$ cat src/rtl/fetch_sequencer.sv
// fetch_sequencer: owns the program counter and sequences instruction fetch.
// One request at a time goes to instruction memory over a req/ack handshake.
// Each fetched word goes to decode over a valid/ready handshake.
// Redirects and traps squash wrong-path fetches; a trap wins over a redirect.
// Optional macro FETCH_PERF_CNT_EN adds the stall and flush performance counters.
// Without it, both counter ports are tied to zero.
module fetch_sequencer #(
    parameter int unsigned           XLEN         = 32,
    parameter logic [XLEN-1:0]       RESET_VECTOR = '0,
    parameter logic [XLEN-1:0]       PC_STEP      = XLEN'(1)
) (
    input  logic            clk,
    input  logic            reset_n,
    input  logic            stall_i,
    input  logic            redirect_valid,
    input  logic [XLEN-1:0] redirect_target,
    input  logic            trap_valid,
    input  logic [XLEN-1:0] trap_vector,
    output logic            imem_req,
    output logic [XLEN-1:0] imem_addr,
    input  logic            imem_ack,
    input  logic [XLEN-1:0] imem_rdata,
    output logic            fetch_valid,
    output logic [XLEN-1:0] fetch_pc,
    output logic [XLEN-1:0] fetch_instr,
    input  logic            fetch_ready,
    output logic [31:0]     perf_stall_cnt,
    output logic [31:0]     perf_flush_cnt
);

    typedef enum logic [1:0] {
        IDLE  = 2'd0,
        REQ   = 2'd1,
        HOLD  = 2'd2,
        FLUSH = 2'd3
    } state_t;

    state_t          state_q, state_d;
    logic [XLEN-1:0] pc_q, pc_d;
    logic [XLEN-1:0] addr_q;
    logic            fv_q, fv_d;
    logic [XLEN-1:0] fpc_q, fpc_d;
    logic [XLEN-1:0] finstr_q, finstr_d;

    logic            redir;
    logic [XLEN-1:0] redir_pc;

    assign redir    = trap_valid | redirect_valid;
    assign redir_pc = trap_valid ? trap_vector : redirect_target;

    // The request line is driven straight from the state, so stall_i cannot drop it.
    // FLUSH keeps presenting the address captured while in REQ, because pc has moved on.
    assign imem_req    = (state_q == REQ) || (state_q == FLUSH);
    assign imem_addr   = (state_q == FLUSH) ? addr_q : pc_q;
    assign fetch_valid = fv_q;
    assign fetch_pc    = fpc_q;
    assign fetch_instr = finstr_q;

    // Next-state, pc and decode-side register update.
    always_comb begin
        state_d  = state_q;
        pc_d     = pc_q;
        fv_d     = fv_q;
        fpc_d    = fpc_q;
        finstr_d = finstr_q;
        unique case (state_q)
            IDLE: begin
                if (redir) begin
                    pc_d = redir_pc;
                    fv_d = 1'b0;
                end
                if (!stall_i) state_d = REQ;
            end
            REQ: begin
                if (redir) begin
                    // The memory transaction must still complete.
                    // Any data returning with it belongs to the wrong path.
                    pc_d    = redir_pc;
                    fv_d    = 1'b0;
                    state_d = imem_ack ? REQ : FLUSH;
                end else if (imem_ack) begin
                    finstr_d = imem_rdata;
                    fpc_d    = pc_q;
                    fv_d     = 1'b1;
                    pc_d     = pc_q + PC_STEP;
                    state_d  = HOLD;
                end
            end
            HOLD: begin
                if (redir) begin
                    // The held instruction is dropped even if decode takes it this cycle.
                    pc_d    = redir_pc;
                    fv_d    = 1'b0;
                    state_d = stall_i ? IDLE : REQ;
                end else if (fetch_ready) begin
                    // Stay in HOLD until decode takes the word, so no instruction is lost.
                    fv_d    = 1'b0;
                    state_d = stall_i ? IDLE : REQ;
                end
            end
            FLUSH: begin
                if (redir) begin
                    pc_d = redir_pc;
                    fv_d = 1'b0;
                end
                if (imem_ack) state_d = REQ;
            end
            default: state_d = IDLE;
        endcase
    end

    // State and datapath registers, synchronous active-low reset.
    always_ff @(posedge clk) begin
        if (!reset_n) begin
            state_q  <= IDLE;
            pc_q     <= RESET_VECTOR;
            addr_q   <= RESET_VECTOR;
            fv_q     <= 1'b0;
            fpc_q    <= '0;
            finstr_q <= '0;
        end else begin
            state_q  <= state_d;
            pc_q     <= pc_d;
            fv_q     <= fv_d;
            fpc_q    <= fpc_d;
            finstr_q <= finstr_d;
            if (state_q == REQ) addr_q <= pc_q;
        end
    end

`ifdef FETCH_PERF_CNT_EN
    logic [31:0] stall_cnt_q;
    logic [31:0] flush_cnt_q;
    logic        flush_evt;

    // An ack is discarded when it completes a FLUSH, or when it coincides with a redirect in REQ.
    assign flush_evt = imem_ack && ((state_q == FLUSH) || ((state_q == REQ) && redir));

    // Free-running, wrapping event counters.
    always_ff @(posedge clk) begin
        if (!reset_n) begin
            stall_cnt_q <= '0;
            flush_cnt_q <= '0;
        end else begin
            if (stall_i)   stall_cnt_q <= stall_cnt_q + 32'd1;
            if (flush_evt) flush_cnt_q <= flush_cnt_q + 32'd1;
        end
    end

    assign perf_stall_cnt = stall_cnt_q;
    assign perf_flush_cnt = flush_cnt_q;
`else
    assign perf_stall_cnt = '0;
    assign perf_flush_cnt = '0;
`endif

endmodule

$ cat config.mk
export PLATFORM = asap7
export DESIGN_NAME = fetch_sequencer
export DESIGN_NICKNAME = d
export VERILOG_FILES = /design/src/rtl/fetch_sequencer.sv
export SDC_FILE = /design/constraint.sdc
export NUM_CORES = 1
export LEC_CHECK = 0
export CAP_MARGIN = 20
export CORE_ASPECT_RATIO = 2
export CORE_UTILIZATION = 50
export CORNER = TC
export DETAILED_ROUTE_END_ITERATION = 16
export DONT_BUFFER_PORTS = 1
export GPL_TIMING_DRIVEN = 1
export PLACE_DENSITY_LB_ADDON = 0.12
export SLEW_MARGIN = 20
export SYNTH_ARGS = -nofsm -noshare
export SYNTH_HDL_FRONTEND = slang
export SYNTH_SLANG_ARGS = --single-unit
$ cat constraint.sdc
# times in ps, capacitances in fF
create_clock -name clk -period 300 [get_ports clk]
set_input_delay 0 -clock clk [delete_from_list [all_inputs] [get_ports clk]]
set_output_delay 0 -clock clk [all_outputs]
set_load 2 [all_outputs]
# --- Yosys cells after proc, flatten, opt, wreduce, memory -nomap -nowiden ---
# Index checks and enable logic that the tools add are counted.
word_totals:
  reg_bits: 131
  in_bits: 103
  output_inout_bits: 162
  word_cells: 47
op_classes:
  add_sub_neg: 1
  eq_ne: 9
  mux: 21
  bitwise: 2
  reduce_logical: 8
ops:
  columns: ["cell", "n"]
  rows:
  - ["32-bit 2-to-1 mux", 5]
  - ["32-bit one-hot mux with 2 select lines", 1]
  - ["32-bit by 1-bit adder with 32-bit output (second input constant)", 1]
  - ["2-bit 2-to-1 mux", 7]
  - ["2-bit one-hot mux with 4 select lines", 1]
  - ["1-bit 2-to-1 mux", 6]
  - ["3-bit != test (second input constant)", 2]
  - ["3-bit AND reduction", 2]
  - ["2-bit == test (second input constant)", 2]
  - ["2-bit by 1-bit != test with 1-bit output (second input constant)", 2]
  - ["2-bit != test (second input constant)", 2]
  - ["4-bit AND reduction", 1]
  - ["1-bit one-hot mux with 3 select lines", 1]
  - ["3-bit OR reduction", 1]
  - ["2-bit by 1-bit == test with 1-bit output (second input constant)", 1]
  - ["2-bit logical NOT", 1]
  - ["2-bit AND reduction", 1]
  - ["2-bit OR reduction", 1]
  - ["1-bit logical OR", 1]
  - ["1-bit inverter", 1]
  - ["1-bit bitwise OR", 1]

# --- Logic depth before layout (Yosys ltp) ---
# Gate-level depths: netlist (run 1).
logic_depth:
  depth_word: 4
  depth_mapped: 7

# --- Worst setup path after synthesis (run 1) ---
# No wires, ideal clock.
synth_path:
  kind: "flip-flop to flip-flop"
  start: "register pc_q[1]"
  end: "register pc_q[20]"
  setup_ps: 17.9
  arrival_ps: 280.0
  required_time_ps: 282.1
  slack_ps: 2.0
  stages_incl_launch_ff: 7
  path_buffers: 1
  path_cell_list: "DFFHQNx1 -> OR4x1 -> OR4x1 -> BUFx2 -> OR5x1 -> AOI21x1 -> OA21x2"
synth_via:
  elab_chain_cells: 4
synth_rtl:
  columns: ["element", "line", "text"]
  rows:
  - ["from (decl)", "39", "logic [XLEN-1:0] pc_q, pc_d;"]
  - ["from (signal assigned)", "123", "pc_q <= pc_d;"]
  - ["32-bit by 1-bit adder with 32-bit output", "85", "pc_d = pc_q + PC_STEP;"]
  - ["32-bit 2-to-1 mux", "81", "end else if (imem_ack) begin"]
  - ["32-bit 2-to-1 mux", "75", "if (redir) begin"]
  - ["32-bit one-hot mux with 2 select lines", "66", "unique case (state_q)"]
# No other way between the ends. The select of a mux whose other input is x is not followed.
# A chain may end at the register's enable or synchronous reset.

# --- Worst setup path after layout (run 1) ---
layout_path:
  start: "register state_q[0]"
  end: "register finstr_q[1], in the netlist fetch_instr[1]"
layout_via:
  elab_chain_cells: 2
layout_rtl:
  columns: ["element", "line", "text"]
  rows:
  - ["from (decl)", "38", "state_t state_q, state_d;"]
  - ["from (signal assigned)", "122", "state_q <= state_d;"]
  - ["2-bit by 1-bit == test with 1-bit output", "66", null]
  - ["3-bit AND reduction (no line)", null, null]
  - ["to (signal assigned)", "126", "finstr_q <= finstr_d;"]
  - ["to (decl)", "43", "logic [XLEN-1:0] finstr_q, finstr_d;"]
# No other way between the ends.

==> flow_summary.toml, run 1 <==
[cells_and_area]
stdcell_count = 1354
drive_above_1_share_pct = 46.2
syn_to_final_growth_pct = 24.7
fill_cells = 1054
multi_input_area_um2 = 54.6
mostFrequentLayoutCell = "BUFx2"
regArea_um2 = 38.2
final_cell_area_um2 = 136
fin_nets = 1294
antenna_cells = 0
final_cell_mix = "BUFx2, INVx1, DFFHQNx1, OR3x1, OA211x2"

[sta]
finalMaxSlewViolations = 0
worstMarginPinSlew_ps = 150
finalCritPeriodShare_pct = 99.8
min_period_ps = 300
fmax_mhz = 3340
timing_hold_violations_final = 1
fin_tns_setup_ps = 0
hold_slack_ps = -0.258
relSlewSlack_pct = 53.3
setup_viol = 0
skew_ps = 5.50

[drt]
drtPass1Iterations = 4
wl_m4_um = 388
m2_length_um = 931
via_count = 9538
wire_per_inst_um = 2.29
wl_mm = 3.10
ant_nets = 0
top_layer = "M5"
viasPerCell = 7.04
routed-wl-m3_mm = 1.66
drc_errors = 0
drtIter0Drc = 199

[floorplan]
die_w_um = 12.4
core.rowCount = 76
dieArea_um2 = 284
ioPinCount = 265
start_util_pct = 51.2
core_um2 = 213
die_h_um = 22.9

[synth]
syn_area_um2 = 109
synthAdderAreaFrac_pct = 0
synth-xor-area-share_pct = 0
synth-seq-cells = 131
yosys_warnings = 1
synthCells = 939
seq_area_frac_synth_pct = 35.1
synth_cell_types = 31
synth_compound_area_share_pct = 26.5
syn-mean-instance-area_um2 = 0.116
synth_comb_area_leader = "compound AO/OA/AOI/OAI gates"
yosys.area_share.simple_pct = 23.4

[cts]
clkLatencyLatePin_ps = 84
path_clk_slew_ps = 14
cts_tree = "built"
cts_buffer_depth = 2
cts_buffers = 17
cts_num_sinks = 131
cts_root_buf = "BUFx4"
cts-htree-levels = 4

[setup_path]
crit_arrival_ps = 375
critPathKind = "flop to flop"
worstSetupStartpointType = "flop"
worstSetupEndpointType = "flop"
crit_chain = "BUFx3, OR3x1, BUFx4f, OR3x1, OA211x2"
cp_slowest_cell = "DFFHQNx1"
required_ps = 376
slowest_delay_ps = 55
critPathMostFrequentCell = "OR3x1"
crit_fanout = 55

[run_status]
violations = "negative hold slack"
status = "complete, but fails checks"

[grt]
first_global_vias = 8807
grt_overflow = 0
grt_pass1_wl_mm = 4.54
grt_use_total_pct = 12.6
grt_start_max_net_pins = 135

[placed_design]
gp_congestion = 0.557
dpl_cell_area_um2 = 110
numPortBuffers = 0
place_hpwl_mm = 2.07
dp.cells = 1061

[pwr]
switching_share_pct = 25.1
leakagePower_uw = 0.123
seq_power_share_pct = 38.7
comb_power_share_pct = 19.4
vdd_drop_max_mv = 6.31
pwr_density_cell_nw_per_um2 = 11000
power_switching_uw = 375
internal-power_uw = 1120
pwr-share-clk_pct = 41.9

[flow_run]
cap_violations = 0

[hold_path]
hp-class = "input port to flop"
==> path summary, 6_finish.rpt <==
path                                               from                           to  slack (ps)  depth (start not counted)
worst max-delay path            state_q[0]$_SDFFE_PN0P_  fetch_instr[1]$_SDFFE_PN0P_         0.5                          5
worst min-delay path                            reset_n        pc_q[11]$_SDFFE_PN0P_        -0.3                          3
worst max register to register  state_q[0]$_SDFFE_PN0P_  fetch_instr[1]$_SDFFE_PN0P_         0.5                          5
worst min register to register    pc_q[24]$_SDFFE_PN0P_        pc_q[24]$_SDFFE_PN0P_          80                          2
==> state kept, by name (all words and copies together), names as in the netlist <==
signal       flops
pc_q            32
fetch_valid      1
state_q          2
fetch_pc        32
addr_q          32
fetch_instr     32
==> critical path, delay by kind of cell (launching register included) <==
kind	cells	cell delay [ps]
buffers and inverters	2	70
flip-flops	1	55
AND/OR/NAND/NOR	2	91
AO/OA/AOI/OAI	1	37
==> per-stage QoR <==
stage          hold slack [ps]  utilization [%]  setup slack [ps]  power [uW]
2_1_floorplan             19.0                -              2.03         790
3_3_place_gp              17.1             51.8              18.7         798
3_5_place_dp              17.1             51.8              11.8         800
4_1_cts                  -13.9             62.3              4.82        1480
5_1_grt                  0.839             63.8             -4.93        1520
6_report                -0.258             63.8             0.484        1490
==> cell families after synthesis <==
kind of cell	after synthesis
buffers and inverters	277
other	1
and+or+nand+nor	279
DFF	131
AOI/OAI and AO/OA	251
==> Yosys cell counts <==
cell | number | area share, %
AND2x2 | 33 | 2.7
AND3x1 | 17 | 1.4
AND4x1 | 9 | 0.84
AND5x1 | 1 | 0.11
AO21x1 | 39 | 3.1
AO221x1 | 3 | 0.40
AO22x1 | 8 | 0.96
AO32x1 | 5 | 0.54
AOI211x1 | 2 | 0.32
AOI21x1 | 10 | 1.1
AOI221x1 | 3 | 0.56
BUFx2 | 136 | 9.1
BUFx3 | 1 | 0.080
BUFx6f | 1 | 0.13
DFFHQNx1 | 131 | 35
INVx1 | 138 | 5.5
INVx2 | 1 | 0.054
NAND2x1 | 46 | 3.7
NAND3x1 | 1 | 0.15
NOR2x1 | 9 | 0.72
NOR3x1 | 5 | 0.74
OA211x2 | 111 | 12
OA21x2 | 51 | 4.8
OA31x2 | 8 | 1.6
OAI21x1 | 8 | 0.86
OAI22x1 | 3 | 0.40
OR2x2 | 11 | 0.88
OR3x1 | 119 | 9.6
OR4x1 | 22 | 2.1
OR5x1 | 6 | 0.64
TIELOx1 | 1 | 0.040
==> what timing repair did <==
item                                   4_1_cts  5_1_grt
endpoints found under the hold margin      131       37
setup endpoints to repair                   17       28
gates cloned                                 0        1
setup buffers                                1        0
pin swaps                                    0        1
hold buffers                               220       41
==> power groups by stage <==
stage | Clock, uW | Combinational [uW] | Sequential (uW)
2_1_floorplan | 0 | 198 | 592
3_3_place_gp | 0 | 207 | 591
3_5_place_dp | 0 | 208 | 592
4_1_cts | 629 | 275 | 576
5_1_grt | 642 | 302 | 577
6_report | 625 | 290 | 576
==> cell type report <==
class	instances	area share, %
multi-input cells	531	40.2
flip-flops and latches	131	28.1
repair buffers	307	17.3
inverters	139	4.49
clock buffers	27	4.34
well taps	152	3.26
tie cells	64	2.06
clock inverters	3	0.161
==> per-layer routing <==
| metal | vias up | global-route usage [%] |
|---|---|---|
| M1 | 3621 | - |
| M2 | 5013 | 23.7 |
| M3 | 777 | 27.7 |
| M4 | 127 | 5.34 |
| M5 | 0 | 3.91 |
| M6 | 0 | 0 |
| M7 | - | 0 |
(Power assumes the default switching activity.)
==> run 2, diff against run 1 <==
==> constraint.sdc (replaced) <==
# times in ps, capacitances in fF
create_clock -name clk -period 315 [get_ports clk]
set_input_delay 0 -clock clk [delete_from_list [all_inputs] [get_ports clk]]
set_output_delay 0 -clock clk [all_outputs]
set_load 2 [all_outputs]
==> flow_summary.toml, run 2 (synthesis gave the netlist of run 1 again) <==
[drt]
ant_nets = 0
drtPass1Iterations = 4
wl_mm = 3.06
wire_per_inst_um = 2.25
viasPerCell = 6.95
drc_errors = 0
drtIter0Drc = 255
via_count = 9437

[sta]
min_period_ps = 310
skew_ps = 5.11
fmax_mhz = 3230
hold_slack_ps = 5.02
rsz0062_at_grt = "yes"
finalMaxSlewViolations = 0
worstMarginPinSlew_ps = 159
timing_hold_violations_final = 0
relSlewSlack_pct = 50.2
finalCritPeriodShare_pct = 98.3
setup_viol = 0

[cells_and_area]
stdcell_count = 1357
antenna_cells = 0
drive_above_1_share_pct = 46.2
final_cell_mix = "BUFx2, INVx1, DFFHQNx1, OR3x1, OA211x2"
mostFrequentLayoutCell = "BUFx2"
fin_nets = 1296
syn_to_final_growth_pct = 24.6

[cts]
cts_tree = "built"
path_clk_slew_ps = 15
cts_buffers = 17
cts_root_buf = "BUFx4"
clkLatencyLatePin_ps = 84
cts_num_sinks = 131
cts_buffer_depth = 2
cts-htree-levels = 4

[pwr]
vdd_drop_max_mv = 11.8
power_switching_uw = 366
leakagePower_uw = 0.124
seq_power_share_pct = 39.2
switching_share_pct = 26.1
pwr_density_cell_nw_per_um2 = 10300
comb_power_share_pct = 19.2
total_power_uw = 1400
pwr-share-clk_pct = 41.6
internal-power_uw = 1040

[setup_path]
required_ps = 386
worstSetupStartpointType = "flop"
critPathKind = "flop to flop"
reg2reg_to = "pc_q[29]$_SDFFE_PN0P_"
startpoint = "pc_q[12]$_SDFFE_PN0P_"
worst_r2r_path_depth = 7
crit_end = "pc_q[29]$_SDFFE_PN0P_"
crit_arrival_ps = 381
r2r_setup_slack_ps = 5
crit-reg2reg-launch = "pc_q[12]$_SDFFE_PN0P_"
crit_fanout = 20
worstSetupEndpointType = "flop"

[floorplan]
dieArea_um2 = 284
core_um2 = 213
ioPinCount = 265
die_w_um = 12.4
core.rowCount = 76
die_h_um = 22.9
start_util_pct = 51.2

[placed_design]
gp_congestion = 0.558
place_hpwl_mm = 2.06
numPortBuffers = 0
dp.cells = 1055

[grt]
first_global_vias = 8692
grt_use_total_pct = 12.5
grt_start_max_net_pins = 135
grt_overflow = 0
grt_pass1_wl_mm = 4.50

[hold_path]
hp-class = "input port to flop"

[run_status]
status = "complete, no violations"

[flow_run]
cap_violations = 0
-- run 2: cell count changes in the layout (fill, tap and decap cells not counted), sizes merged --
cell / before / now
OA31: 9 / 8
INV: 142 / 146
-- run 2: layer usage --
metal / global-route usage, % / wire length, um
M5: 3.66 / 118
M7: 0 / 0
M3: 27.7 / 1630
M2: 23.3 / 925
M4: 5.54 / 388
M6: 0 / 0
-- run 2: cell type report --
class                           instances  area (um2)
Clock buffer                           24        5.41
Clock inverter                          7       0.612
Fill cell                            1068        77.1
Inverter                              139        6.09
Multi-Input combinational cell        530        54.4
Sequential cell                       131        38.2
Tap cell                              152        4.43
Tie cell                               64        2.80
Timing Repair Buffer                  310        23.7
-- run 2: timing repair --
action | in CTS | in global routing
setup buffers | 1 | 0
hold buffers | 219 | 51
endpoints found under the hold margin | 131 | 26
setup endpoints to repair | 32 | 43
-- run 2: per-stage QoR --
step,TNS [ps],utilization [%],setup WS [ps],instance area [um2]
floorplan,0,-,17.0,112
global placement,0,51.5,30.8,110
detailed placement,0,51.5,25.6,110
CTS,0,61.9,4.97,132
global route,-0.318,63.8,-0.318,136
finish,0,63.8,5.23,136
-- run 2: power groups by stage --
| stage | clock network, uW | logic [uW] | registers (uW) |
|---|---|---|---|
| CTS | 586 | 255 | 550 |
| floorplan | 0 | 189 | 564 |
| global placement | 0 | 194 | 564 |
| detailed placement | 0 | 195 | 565 |
| global route | 603 | 281 | 550 |
| finish | 584 | 269 | 550 |
-- run 2: critical path: stages (launching register included) --
cell and delay (ps):
DFFHQNx1 60, OR4x1 48, OR4x1 38, BUFx4f 31, OR4x1 49, NOR3x1 18, OA31x2 31, BUFx2 18
-- run 2: worst min path at each step --
| stage | start | end | slack [ps] | cells after the start |
|---|---|---|---|---|
| after floorplan | reset_n | pc_q[1]$_SDFFE_PN0P_ | 19 | 2 |
| after global placement | reset_n | pc_q[11]$_SDFFE_PN0P_ | 15 | 1 |
| after detailed placement | reset_n | pc_q[11]$_SDFFE_PN0P_ | 16 | 1 |
| after CTS | trap_vector[11] | pc_q[11]$_SDFFE_PN0P_ | -27 | 5 |
| after global routing | trap_vector[8] | pc_q[8]$_SDFFE_PN0P_ | 2 | 7 |
| final | redirect_target[16] | pc_q[16]$_SDFFE_PN0P_ | 5 | 7 |
